### src/rtl/irq_priority_sched_if.sv
// Request/mask inputs and valid/ack offer channel of the interrupt scheduler.
// The master drives requests and acks; the slave is the scheduler itself.
interface irq_priority_sched_if;
    logic [7:0] req;
    logic [7:0] mask;
    logic       irq_ack;
    logic       irq_valid;
    logic [3:0] irq_code;
    logic [7:0] pending;

    modport master (
        output req, mask, irq_ack,
        input  irq_valid, irq_code, pending
    );

    modport slave (
        input  req, mask, irq_ack,
        output irq_valid, irq_code, pending
    );
endinterface

### src/rtl/irq_priority_sched.sv
// Eight-line interrupt scheduler: edge-captured pending bits, masked priority pick,
// valid/ack offer with timeout. Define ROUND_ROBIN_EN for rotating priority.
module irq_priority_sched #(
    parameter int unsigned ACK_TIMEOUT = 15
) (
    input  logic                 clk,
    input  logic                 rst,
    irq_priority_sched_if.slave  bus
);

    localparam int unsigned CW = (ACK_TIMEOUT < 1) ? 1 : $clog2(ACK_TIMEOUT + 1);

    typedef enum logic [1:0] {
        IDLE  = 2'd0,
        OFFER = 2'd1,
        GAP   = 2'd2
    } state_t;

    state_t          state_q, state_d;
    logic [7:0]      req_q, req_d;
    logic [7:0]      pending_q, pending_d;
    logic [2:0]      sel_q, sel_d;
    logic [CW-1:0]   cnt_q, cnt_d;
    logic            valid_q, valid_d;
    logic [3:0]      code_q, code_d;

    logic [7:0]      rise_c;
    logic [7:0]      elig_c;
    logic [7:0]      clr_c;
    logic [2:0]      pick_c;
    logic            hit_c;

`ifdef ROUND_ROBIN_EN
    logic [2:0]      ptr_q, ptr_d;
`endif

    assign rise_c = bus.req & ~req_q;
    assign elig_c = pending_q & ~bus.mask;

    // Line selection over the eligible set
    always_comb begin
        pick_c = 3'd0;
        hit_c  = 1'b0;
`ifdef ROUND_ROBIN_EN
        // Descending k so the last hit is the line closest below the pointer.
        for (int k = 7; k >= 0; k--) begin
            if (elig_c[3'(ptr_q - 3'(k))]) begin
                pick_c = 3'(ptr_q - 3'(k));
                hit_c  = 1'b1;
            end
        end
`else
        for (int i = 0; i < 8; i++) begin
            if (elig_c[i]) begin
                pick_c = 3'(i);
                hit_c  = 1'b1;
            end
        end
`endif
    end

    // Next-state and registered-output computation
    always_comb begin
        state_d = state_q;
        req_d   = bus.req;
        sel_d   = sel_q;
        cnt_d   = cnt_q;
        valid_d = valid_q;
        code_d  = code_q;
        clr_c   = 8'h00;
`ifdef ROUND_ROBIN_EN
        ptr_d   = ptr_q;
`endif

        case (state_q)
            IDLE: begin
                valid_d = 1'b0;
                code_d  = 4'd0;
                if (hit_c) begin
                    state_d = OFFER;
                    sel_d   = pick_c;
                    cnt_d   = '0;
                    valid_d = 1'b1;
                    code_d  = 4'({1'b0, pick_c}) + 4'd1;
                end
            end
            OFFER: begin
                if (bus.irq_ack) begin
                    state_d       = GAP;
                    clr_c[sel_q]  = 1'b1;
                    valid_d       = 1'b0;
                    code_d        = 4'd0;
`ifdef ROUND_ROBIN_EN
                    ptr_d         = sel_q - 3'd1;
`endif
                end else if ((ACK_TIMEOUT != 0) && (cnt_q + CW'(1) == CW'(ACK_TIMEOUT))) begin
                    // Withdraw without clearing so the line competes again.
                    state_d = GAP;
                    valid_d = 1'b0;
                    code_d  = 4'd0;
                end else begin
                    cnt_d = cnt_q + CW'(1);
                end
            end
            GAP: begin
                state_d = IDLE;
                valid_d = 1'b0;
                code_d  = 4'd0;
            end
            default: begin
                state_d = IDLE;
                valid_d = 1'b0;
                code_d  = 4'd0;
            end
        endcase

        // A fresh rising edge on the acked line keeps it pending.
        pending_d = (pending_q & ~clr_c) | rise_c;
    end

    always_ff @(posedge clk or posedge rst) begin
        if (rst) begin
            state_q   <= IDLE;
            req_q     <= 8'h00;
            pending_q <= 8'h00;
            sel_q     <= 3'd0;
            cnt_q     <= '0;
            valid_q   <= 1'b0;
            code_q    <= 4'd0;
`ifdef ROUND_ROBIN_EN
            ptr_q     <= 3'd7;
`endif
        end else begin
            state_q   <= state_d;
            req_q     <= req_d;
            pending_q <= pending_d;
            sel_q     <= sel_d;
            cnt_q     <= cnt_d;
            valid_q   <= valid_d;
            code_q    <= code_d;
`ifdef ROUND_ROBIN_EN
            ptr_q     <= ptr_d;
`endif
        end
    end

    assign bus.irq_valid = valid_q;
    assign bus.irq_code  = code_q;
    assign bus.pending   = pending_q;

endmodule
### src/flat_wrapper.sv
// flat-port wrapper written by rule: the top's interface ports become plain ports
module irq_priority_sched_flat 
#(
    parameter int unsigned ACK_TIMEOUT = 15
)
  (clk, rst, bus_req, bus_mask, bus_irq_ack, bus_irq_valid, bus_irq_code, bus_pending);
  irq_priority_sched_if bus_i ();
  input  logic clk;
  input  logic rst;
  input wire logic [$bits(bus_i.req)-1:0] bus_req;
  input wire logic [$bits(bus_i.mask)-1:0] bus_mask;
  input wire logic [$bits(bus_i.irq_ack)-1:0] bus_irq_ack;
  output wire logic [$bits(bus_i.irq_valid)-1:0] bus_irq_valid;
  output wire logic [$bits(bus_i.irq_code)-1:0] bus_irq_code;
  output wire logic [$bits(bus_i.pending)-1:0] bus_pending;
  assign bus_i.req = bus_req;
  assign bus_i.mask = bus_mask;
  assign bus_i.irq_ack = bus_irq_ack;
  assign bus_irq_valid = bus_i.irq_valid;
  assign bus_irq_code = bus_i.irq_code;
  assign bus_pending = bus_i.pending;
  irq_priority_sched #(.ACK_TIMEOUT(ACK_TIMEOUT)) u_core (.clk(clk), .rst(rst), .bus(bus_i));
endmodule
### config.mk
export PLATFORM = ihp-sg13g2
export DESIGN_NAME = irq_priority_sched_flat
export DESIGN_NICKNAME = d
export VERILOG_FILES = /design/src/rtl/irq_priority_sched_if.sv /design/src/rtl/irq_priority_sched.sv /design/src/flat_wrapper.sv
export SDC_FILE = /design/constraint.sdc
export NUM_CORES = 1
export LEC_CHECK = 0
export ABC_AREA = 1
export BUFFER_PORTS_ARGS = -buffer_cell sg13g2_buf_2
export CAP_MARGIN = 20
export CORE_MARGIN = 22
export CORE_UTILIZATION = 50
export CTS_BUF_LIST = sg13g2_buf_8
export DETAILED_ROUTE_END_ITERATION = 12
export PLACE_DENSITY_LB_ADDON = 0.3
export SYNTH_ARGS = -nofsm -noshare
export SYNTH_HDL_FRONTEND = slang
export SYNTH_SLANG_ARGS = --single-unit
### constraint.sdc
create_clock -name clk -period 0.9 [get_ports clk]
set_input_delay 0.045 -clock clk [delete_from_list [all_inputs] [get_ports clk]]
set_output_delay 0.045 -clock clk [all_outputs]
set_load 0.01 [all_outputs]
# [Word-level counts from Yosys, hierarchy flattened]
# Index checks and enable logic that the tools add are counted.
[classes] n_lt_le_gt_ge=2 n_eq_ne=6 n_reduce_logical=6 n_addsub=2 muxes=35 n_div=0 shift=0 mul=0 bitwise_logic=7
[ops] cell="$and 8x8->8" n=3
[ops] cell="$mux 4" n=6
[ops] cell="$not 8->8" n=3
[ops] cell="$mux 3" n=6
[ops] cell="$mux 8" n=2
[ops] cell="$pmux 4 s2" n=2
[ops] cell="$mux 1" n=13
[ops] cell="$or 8x8->8" n=1
[ops] cell="$mux 2" n=3
[ops] cell="$add 3x1->4 const B" n=1
[ops] cell="$add 4x1->4 const B" n=1
[ops] cell="$eq 4x4->1 const B" n=1
[ops] cell="$lt 3x4->1 const B" n=1
[ops] cell="$ne 2x2->1 const B" n=2
[ops] cell="$pmux 2 s2" n=1
[ops] cell="$reduce_and 2->1" n=2
[ops] cell="$reduce_and 4->1" n=1
[ops] cell="$demux 1 s3" n=1
[ops] cell="$ge 3x1->1 const B" n=1
[ops] cell="$ne 3x2->1 const B" n=1
[ops] cell="$eq 2x1->1 const B" n=1
[ops] cell="$logic_not 2->1" n=1
[ops] cell="$ne 2x1->1 const B" n=1
[ops] cell="$pmux 1 s2" n=1
[ops] cell="2 further kinds" n=2
[word_totals] elab_cells=65 mem_bits_ro=0 memories=0 out_inout_bits=13 ram_bits=0 input_bits=19 latchBits=0 reg_bits=30

# [Logic depth before layout (Yosys ltp)]
# Gate-level depths: netlist of the first run.
[logic_depth] ltp_word=12 depth_mapped=12

# [Worst setup path before layout of the first run]
# No wires, ideal clock.
[synth_path] path_kind="register -> register" from="reg u_core.pending_q[7], in the netlist u_core.bus.pending[7]" to="reg u_core.cnt_q[0]" t_arrival_ns=0.836 setup_slack_ns=-0.056 path_stages_with_launch=9 path_buffers=0 cell_sequence="dfrbpq_1 -> nor2b_2 -> nor3_2 -> nand2_2 -> nand2_2 -> o21ai_1 -> nand2_2 -> nand2_1 -> nand2_1"
[synth_via] elab_chain_cells=4
[synth_lines] item="from (decl)" line_no="irq_priority_sched.sv:21" text="logic [7:0] pending_q, pending_d;"
[synth_lines] item="from (signal assigned)" line_no="irq_priority_sched.sv:136" text="pending_q <= pending_d;"
[synth_lines] item="$and 8x8->8" line_no="irq_priority_sched.sv:38" text="assign elig_c = pending_q & ~bus.mask;"
[synth_lines] item="$mux 1" line_no="irq_priority_sched.sv:54" text="if (elig_c[i]) begin"
[synth_lines] item="$ne 2x1->1 (no source line)"
[synth_lines] item="$reduce_and 4->1 (no source line)"
[synth_lines] item="to (signal assigned)" line_no="irq_priority_sched.sv:138" text="cnt_q <= cnt_d;"
[synth_lines] item="to (decl)" line_no="irq_priority_sched.sv:23" text="logic [CW-1:0] cnt_q, cnt_d;"
# No other way between the ends.
# A chain may end at the register's enable or synchronous reset.

# [Worst setup path in the final report of the first run]
[layout_path] from="reg u_core.pending_q[7], in the netlist u_core.bus.pending[7]" to="reg u_core.cnt_q[2]"
# The elaborated chain is that of the path after synthesis.

==> impl_metrics.py, run 1 <==
metrics = {
    "finish": {
        "n_antenna_cell": 0,
        "final_common_cell": "buf_2",
        "synthToLayoutAreaGrowth_pct": 41.88,
        "fin_area_um2": 3534,
        "most-common-layout-cells": "buf_2 (37), buf_1 (33), inv_1 (26), dfrbpq_1 (23), o21ai_1 (21)",
        "fillers": 202,
        "finalNonFillerCells": 247,
        "ff_latch_area_um2": 1482,
        "multi_input_area_um2": 919.9,
        "finalCoreUtilization_pct": 74.12,
        "drive_gt1_share_pct": 36.44,
        "nets": 264,
    },
    "synthesis": {
        "synth-simple-area-share_pct": 25.78,
        "synth_area_leaders": "dfrbpq_1 (59%), nand2_1 (9.6%), o21ai_1 (7.6%), inv_1 (5.0%), nand2_2 (2.6%)",
        "synthMuxAreaShare_pct": 0,
        "synth_compound_area_share_pct": 8.740,
        "synth_top_area_share_pct": 58.99,
        "synth_comb_area_leader": "simple AND/OR/NAND/NOR gates",
        "seq_area_frac_synth_pct": 58.99,
        "ys_types": 18,
        "synth_nets": 173,
        "syn_area_um2": 2491,
        "yosys_register_bits": 30,
        "synthCells": 154,
        "synth_xor_area_share_pct": 0,
        "yosys_warnings": 1,
        "synth_area_leader_cell": "dfrbpq_1",
        "avgSynthCellArea_um2": 16.18,
    },
    "power_and_ir_drop": {
        "total_power_uw": 4925,
        "power_density_nw_per_um2": 1394,
        "ir_drop_v": 0.008199,
        "p_leak_uw": 0.1071,
    },
    "floorplanning": {
        "start_util_pct": 52.25,
        "chipWidth_um": 114.6,
        "rows": 18,
        "die_area_um2": 13130,
        "io_pins": 32,
        "well_tap_count": 0,
        "core_area_um2": 4768,
        "die_y_um": 114.6,
    },
    "clock_network": {
        "insertion_delay_ns": 0.16,
        "clk_path_buf_depth": 2,
        "tritoncts": "done",
        "cts_sinks": 30,
        "clk_transition_reported_paths_ns": 0.02,
        "cts_buffers": 9,
        "htree_levels": 3,
        "cts-root-buf": "buf_8",
    },
    "place": {
        "postPlaceCellArea_um2": 2996,
        "port_buffers": 31,
        "post-place-ws_ns": -0.04592,
        "placed_cells": 213,
        "place_congestion": 0.5167,
        "dp_hpwl_mm": 3.728,
    },
    "timing": {
        "finClkSkew_ns": 0.002361,
        "finalCritPeriodShare_pct": 106.8,
        "setup-violations-final": 7,
        "hold_viol": 0,
        "max_freq_mhz": 1040,
        "slew_violations": 0,
        "max_slew_margin_pct": 90.32,
        "rsz0062_at_grt": "yes",
        "worst_pin_slew_ns": 0.2426,
        "period_minus_slack_ns": 0.9612,
        "setup_slack_ns": -0.06118,
        "drv_fanout": 0,
    },
    "setup_path": {
        "crit_type": "flop to flop",
        "crit_slowest_cell": "dfrbpq_2",
        "path_cells": "nor2b_2 > nor3_2 > nand2_2 > nand2_2 > o21ai_1 > buf_2 > buf_2 > nand3_1 > nand2_1",
        "crit_arrival_ns": 1.01,
        "crit_family": "simple AND/OR/NAND/NOR gates",
        "cpPeakStageDelay_ns": 0.18,
        "cp-start-kind": "flop",
        "crit_buf_inv": 2,
        "cp.required_ns": 0.95,
        "critPathCaptureType": "flop",
        "cp_max_fo": 5,
    },
    "routing": {
        "metal4_length_um": 169,
        "ant_nets": 0,
        "totalWireLength_mm": 5.242,
        "wl_metal2_mm": 2.874,
        "highest_layer": "Metal4",
        "drt_iter0_drc": 57,
        "firstDrtPassIters": 4,
        "metal3_length_mm": 2.199,
        "route.detailed.drc": 0,
        "wl_per_cell_um": 21.22,
        "vias_per_cell": 5.211,
        "vias": 1287,
    },
    "flow_run": {
        "timing.max_cap.violations": 0,
    },
    "grt": {
        "antenna_found_initial": 0,
        "grt_pass1_vias": 1311,
        "grt_max_degree": 9,
        "grt_pass1_wl_mm": 7.747,
        "grt_usage_pct": 5.690,
        "overflow": 0,
    },
    "status": {
        "outcome": "finished with violations",
        "violations": "setup timing",
    },
    "worst_hold_path": {
        "hold_path_class": "input pin to flop",
    },
}
cell families after synthesis:
family | Yosys count
compound gates | 24
simple gates | 73
buf+inv | 27
flops | 30
routing by layer:
layer	vias up	GRT usage (%)
Metal1	699	-
Metal3	25	9.502
Metal5	-	0
Metal2	563	13.80
Metal4	0	0
worst min-delay path, stage by stage:
cell and delay [ns]:
buf_2 0.08, inv_1 0.08, nand4_1 0.06, nand2_1 0.05
path summary, 6_finish.rpt:
| path | from | to | slack, ns | depth (start not counted) |
|---|---|---|---|---|
| setup / recovery | u_core.bus.pending[7] | u_core.cnt_q[2] | -0.06 | 9 |
| hold / removal | bus_irq_ack | u_core.bus.irq_valid | 0.19 | 4 |
| setup reg to reg | u_core.bus.pending[7] | u_core.cnt_q[2] | -0.06 | 9 |
| hold reg to reg | u_core.req_q[2] | u_core.bus.pending[2] | 0.26 | 1 |
| max in group asynchronous | rst | u_core.req_q[5] | 0.39 | 3 |
| min in group asynchronous | rst | u_core.req_q[1] | 0.20 | 2 |
power breakdown:
part	internal, uW	total (uW)	switching, uW
clock network	745	1130	385
registers	2280	2430	150
logic	599	1370	770
total	3620	4930	1300
state kept, by name (all words and copies together) (netlist names):
register              flops
u_core.bus.pending        8
u_core.sel_q              3
u_core.bus.irq_valid      1
u_core.state_q            2
u_core.bus.irq_code       4
u_core.cnt_q              4
u_core.req_q              8
layout make-up:
type | count | share of cell area [%]
Clock buffer | 9 | 6.006
Clock inverter | 4 | 0.6160
Inverter | 27 | 4.620
Multi-Input combinational cell | 97 | 26.03
Sequential cell | 30 | 41.94
Timing Repair Buffer | 80 | 20.79
cells in the mapped netlist, drive strengths merged:
library cell  number
o21ai             21
nor3               4
nor2              11
dfrbpq            30
inv               27
nand3              6
nand2b             5
nor2b              2
a21oi              3
nand2             39
nand4              6
repair_timing:
action / CTS / global route
pin swaps: 1 / 11
gates resized for setup: 4 / 17
setup buffers: 3 / 10
hold buffers: 8 / 0
endpoints found under the setup margin: 15 / 20
endpoints found under the hold margin: 8 / 0
per-stage QoR:
stage	TNS [ns]	hold slack, ns
CTS	-0.1496	0.1731
floorplan	-0.1476	0.07723
detailed placement	-0.2739	0.1427
global route	-1.076	0.2008
finish	-0.2808	0.1855
global placement	-0.00002187	0.1424
No activity file was read; power rests on OpenSTA's default activity.
==> inputs of run 2 (changes only) <==
- CORE_MARGIN: 22 -> not set
==> run 2 against run 1 <==
The flow still finishes with violations (setup timing). Die area down 15%. Register-to-register slack about the same. Largest power group unchanged. Global-route usage up 1.6 points. Sequential power about the same.
==> impl_metrics.py, run 2 (synthesis gave the netlist of run 1 again) <==
metrics = {
    "status": {
        "outcome": "finished with violations",
        "violations": "setup timing",
    },
    "timing": {
        "rsz0062_at_grt": "yes",
        "setup_slack_ns": -0.04770,
        "setup-violations-final": 9,
        "finalSetupTns_ns": -0.2074,
        "period_minus_slack_ns": 0.9477,
        "drv_fanout": 0,
        "hold_viol": 0,
        "holdWs_ns": 0.1853,
        "slew_violations": 0,
        "finClkSkew_ns": 0.002872,
        "worst_pin_slew_ns": 0.2247,
        "finalCritPeriodShare_pct": 105.3,
        "max_freq_mhz": 1055,
        "max_slew_margin_pct": 91.04,
    },
    "clock_network": {
        "clk_transition_reported_paths_ns": 0.03,
        "clk_path_buf_depth": 2,
        "cts-root-buf": "buf_8",
        "cts_buffers": 9,
        "htree_levels": 3,
        "tritoncts": "done",
        "cts_sinks": 30,
        "insertion_delay_ns": 0.17,
    },
    "floorplanning": {
        "core_area_um2": 4768,
        "rows": 18,
        "start_util_pct": 52.25,
        "die_y_um": 105.6,
        "well_tap_count": 0,
        "chipWidth_um": 105.6,
        "die_area_um2": 11150,
        "io_pins": 32,
    },
    "setup_path": {
        "cp-start-kind": "flop",
        "crit_type": "flop to flop",
        "cp.required_ns": 0.95,
        "reg2reg_to": "u_core.cnt_q[1]",
        "rr_worst_depth": 10,
        "worstReg2RegStart": "u_core.bus.pending[1]",
        "crit_arrival_ns": 1.00,
        "cp_max_fo": 4,
        "r2r_slack_ns": -0.05,
        "critPathCaptureType": "flop",
    },
    "place": {
        "port_buffers": 31,
        "dp_hpwl_mm": 3.924,
        "postPlaceCellArea_um2": 3074,
        "place_congestion": 0.5230,
    },
    "routing": {
        "wl_metal2_mm": 3.032,
        "metal4_length_um": 207,
        "vias_per_cell": 5.203,
        "drt_iter0_drc": 159,
        "wl_per_cell_um": 21.19,
        "firstDrtPassIters": 4,
        "vias": 1332,
        "ant_nets": 0,
        "metal3_length_mm": 2.186,
        "totalWireLength_mm": 5.425,
        "route.detailed.drc": 0,
    },
    "power_and_ir_drop": {
        "ir_drop_v": 0.01024,
        "p_leak_uw": 0.1018,
        "total_power_uw": 4948,
        "power_density_nw_per_um2": 1385,
    },
    "grt": {
        "grt_pass1_vias": 1375,
        "overflow": 0,
        "grt_max_degree": 9,
        "antenna_found_initial": 0,
        "grt_pass1_wl_mm": 8.517,
        "grt_usage_pct": 7.281,
    },
    "finish": {
        "drive_gt1_share_pct": 33.59,
        "final_common_cell": "buf_1",
        "nets": 270,
        "n_antenna_cell": 0,
        "most-common-layout-cells": "buf_1 (41), buf_2 (37), inv_1 (29), dfrbpq_1 (24)",
        "fin_area_um2": 3573,
        "finalCoreUtilization_pct": 74.92,
        "synthToLayoutAreaGrowth_pct": 43.41,
    },
    "worst_hold_path": {
        "hold_path_class": "input pin to async pin",
    },
    "flow_run": {
        "timing.max_cap.violations": 0,
    },
}
## run 2: changes by cell type in the layout (fill, tap and decap cells not counted), sizes merged
cell	previous run	this run
inv	31	34
buf	81	87
## run 2: layout make-up
class / count / area [um^2]
inverter: 27 / 163.3
multi-input combinational: 97 / 914.5
sequential: 30 / 1481
clock buffer: 9 / 212.3
fill: 212 / 1196
timing repair buffer: 86 / 763.9
clock inverter: 7 / 38.10
## run 2: layer usage
metal | vias up | track usage (%) | share of wire [%]
Metal2 | 571 | 19.52 | 56
Metal1 | 715 | - | -
Metal5 | - | 0 | 0
Metal3 | 46 | 10.46 | 40
Metal4 | 0 | 0.3541 | 3.8
## run 2: critical path, stage by stage, from the launching register on
cell and delay, ns:
dfrbpq_1 0.18, inv_1 0.04, nor2_2 0.09, nor3_2 0.06
nand2_2 0.03, nand2_2 0.05, o21ai_1 0.05, buf_2 0.12
buf_1 0.08, nand3_1 0.07, nand2_1 0.05
## run 2: power by group
group / switching (uW) / total (uW) / internal [uW]
combinational: 783 / 1390 / 602
sequential: 142 / 2410 / 2270
clock: 393 / 1150 / 755
## run 2: per-stage QoR
stage | worst slack [ns] | instances
2_1_floorplan | -0.03025 | 154
3_3_place_gp | -0.01994 | 224
3_5_place_dp | -0.06618 | 224
4_1_cts | -0.01889 | 252
5_1_grt | -0.1145 | 256
6_report | -0.04770 | 256
## run 2: how the worst max path moves through the flow
stage / start / end / slack [ns] / depth (start not counted)
global route: u_core.bus.pending[5] / u_core.cnt_q[1] / -0.11 / 10
global placement: u_core.state_q[0] / u_core.bus.pending[2] / -0.02 / 7
floorplan: u_core.bus.pending[7] / u_core.cnt_q[0] / -0.03 / 8
CTS: u_core.state_q[0] / u_core.cnt_q[2] / -0.02 / 8
finish: u_core.bus.pending[1] / u_core.cnt_q[1] / -0.05 / 10
detailed placement: u_core.bus.pending[2] / u_core.bus.irq_code[2] / -0.07 / 12
## run 2: repair_timing
item | CTS | global route
pin swaps | 9 | 3
hold endpoints to repair | 8 | 0
setup endpoints to repair | 19 | 20
setup buffers | 4 | 4
gates resized for setup | 12 | 6
hold buffers | 8 | 0
==> inputs of run 3 (changes only) <==
- GPL_TIMING_DRIVEN: not set -> 0
==> run 3 against run 2 <==
Largest power group unchanged. Clock skew shrank 0.00060 ns. Die area unchanged. Worst hold slack better by 0.00071 ns. Highest routed layer is now Metal5. The flow still finishes with violations (setup timing). Maximum frequency shrank 11%. Non-clock buffer count fell by 13.
==> impl_metrics.py, run 3 (synthesis gave the netlist of run 1 again) <==
metrics = {
    "power_and_ir_drop": {
        "total_power_uw": 5242,
        "p_leak_uw": 0.1065,
        "p_int_uw": 3836,
        "p_comb_share_pct": 31.3,
        "power_density_nw_per_um2": 1462,
        "clockPowerShare_pct": 21.9,
        "net-switching-power_uw": 1406,
        "ir_drop_v": 0.02002,
        "power.share.sequential_pct": 46.8,
        "sw_frac_of_total_pct": 26.82,
    },
    "grt": {
        "overflow": 0,
        "grt_pass1_wl_mm": 8.510,
        "antenna_found_initial": 0,
        "grt_pass1_vias": 1433,
        "grt_usage_pct": 7.214,
        "grt_max_degree": 9,
    },
    "finish": {
        "n_antenna_cell": 0,
        "finalNonFillerCells": 243,
        "nets": 257,
        "finalCoreUtilization_pct": 75.19,
        "fillers": 203,
        "drive_gt1_share_pct": 37.86,
        "fin_area_um2": 3585,
        "final_common_cell": "buf_2",
        "synthToLayoutAreaGrowth_pct": 43.92,
        "most-common-layout-cells": "buf_2 (33), inv_1 (28), buf_1 (25), dfrbpq_1 (23), o21ai_1 (21)",
    },
    "timing": {
        "setup-violations-final": 20,
        "slew_violations": 0,
        "hold_viol": 0,
        "period_minus_slack_ns": 1.062,
        "setup_slack_ns": -0.1616,
        "worst_pin_slew_ns": 0.2174,
        "max_slew_margin_pct": 91.33,
        "finClkSkew_ns": 0.002269,
        "drv_fanout": 0,
        "finalCritPeriodShare_pct": 118.0,
        "max_freq_mhz": 942.0,
        "rsz0062_at_grt": "yes",
    },
    "floorplanning": {
        "io_pins": 32,
        "start_util_pct": 52.25,
        "die_y_um": 105.6,
        "core_area_um2": 4768,
        "rows": 18,
        "chipWidth_um": 105.6,
        "die_area_um2": 11150,
        "well_tap_count": 0,
    },
    "setup_path": {
        "crit_arrival_ns": 1.11,
        "path_cells": "nand2_2 > nand2_2 > nor3_2 > nand2_2 > nand2_2 > buf_8 > o21ai_1 > nand2_2 > nand2_1 > nand2_1",
        "cp.required_ns": 0.95,
        "cp_max_fo": 5,
        "crit_top_cell": "nand2_2",
        "r2r_slack_ns": -0.16,
        "crit_slowest_cell": "dfrbpq_2",
        "critPathCaptureType": "flop",
        "cpPeakStageDelay_ns": 0.19,
        "cp-start-kind": "flop",
        "crit_type": "flop to flop",
    },
    "routing": {
        "firstDrtPassIters": 4,
        "metal3_length_mm": 2.242,
        "drt_iter0_drc": 107,
        "route.detailed.drc": 0,
        "ant_nets": 0,
        "totalWireLength_mm": 5.499,
        "vias_per_cell": 5.564,
        "vias": 1352,
        "highest_layer": "Metal5",
        "wl_per_cell_um": 22.63,
        "wl_metal2_mm": 2.869,
        "metal4_length_um": 372,
    },
    "place": {
        "placed_cells": 192,
        "port_buffers": 31,
        "dp_hpwl_mm": 3.580,
        "postPlaceCellArea_um2": 2841,
        "place_congestion": 0.5287,
    },
    "worst_hold_path": {
        "hold_path_class": "input pin to flop",
    },
    "clock_network": {
        "clk_transition_reported_paths_ns": 0.02,
        "cts-root-buf": "buf_8",
        "htree_levels": 3,
        "insertion_delay_ns": 0.16,
        "cts_sinks": 30,
        "clk_path_buf_depth": 2,
        "tritoncts": "done",
        "cts_buffers": 9,
    },
    "flow_run": {
        "timing.max_cap.violations": 0,
    },
    "status": {
        "violations": "setup timing",
        "outcome": "finished with violations",
    },
}
[run 3: changes by cell type in the layout (fill, tap and decap cells not counted), sizes merged]
cell  change
buf      -13
[run 3: through the flow]
stage	setup slack, ns	TNS (ns)	hold slack [ns]
after global placement	-0.1483	-4.381	0.1424
after CTS	-0.1078	-0.8209	0.1693
final	-0.1616	-1.372	0.1860
after global routing	-0.2250	-2.669	0.2017
after detailed placement	-0.3295	-3.534	0.1425
after floorplan	-0.03025	-0.1476	0.07723
[run 3: repair_timing]
| item | CTS | global route |
|---|---|---|
| endpoints found under the hold margin | 8 | 0 |
| cloned | 0 | 0 |
| setup buffers | 24 | 9 |
| hold buffers | 8 | 0 |
| resized for setup | 17 | 16 |
| setup endpoints to repair | 18 | 20 |
| pin swaps | 13 | 11 |
[run 3: final timing paths]
| path | cells past startpoint | from | to |
|---|---|---|---|
| setup / recovery | 10 | u_core.bus.pending[4] | u_core.cnt_q[1] |
| hold / removal | 4 | bus_irq_ack | u_core.bus.irq_code[2] |
| setup reg to reg | 10 | u_core.bus.pending[4] | u_core.cnt_q[1] |
| hold reg to reg | 1 | u_core.req_q[1] | u_core.bus.pending[1] |
| max in group asynchronous | 4 | rst | u_core.bus.pending[3] |
| min in group asynchronous | 3 | rst | u_core.sel_q[1] |
[run 3: layout make-up]
type,count,area (um^2),share of cell area (%)
Inverter,27,176.0,4.909
Clock buffer,9,212.3,5.921
Multi-Input combinational cell,97,918.1,25.61
Clock inverter,7,38.10,1.063
Timing Repair Buffer,73,758.4,21.15
Sequential cell,30,1482,41.35
[run 3: critical path, delay by kind of cell, from the launching register on]
kind | cells | cell delay (ns)
AND/OR/NAND/NOR | 8 | 0.59
flip-flops | 1 | 0.19
AO/OA/AOI/OAI | 1 | 0.10
buffers and inverters | 1 | 0.07
[run 3: power by group through the flow]
stage                     clock network [uW]  registers (uW)  logic [uW]
after floorplan                            0            2460         603
after global placement                     0            2440         937
after detailed placement                   0            2450        1010
after CTS                               1170            2440        1400
after global routing                    1230            2480        1800
final                                   1150            2450        1640
[run 3: routing by layer]
metal   global-route usage (%)  up-vias
Metal5                       0        -
Metal3                   11.06       58
Metal2                   18.02      603
Metal1                       -      689
Metal4                  0.7525        2
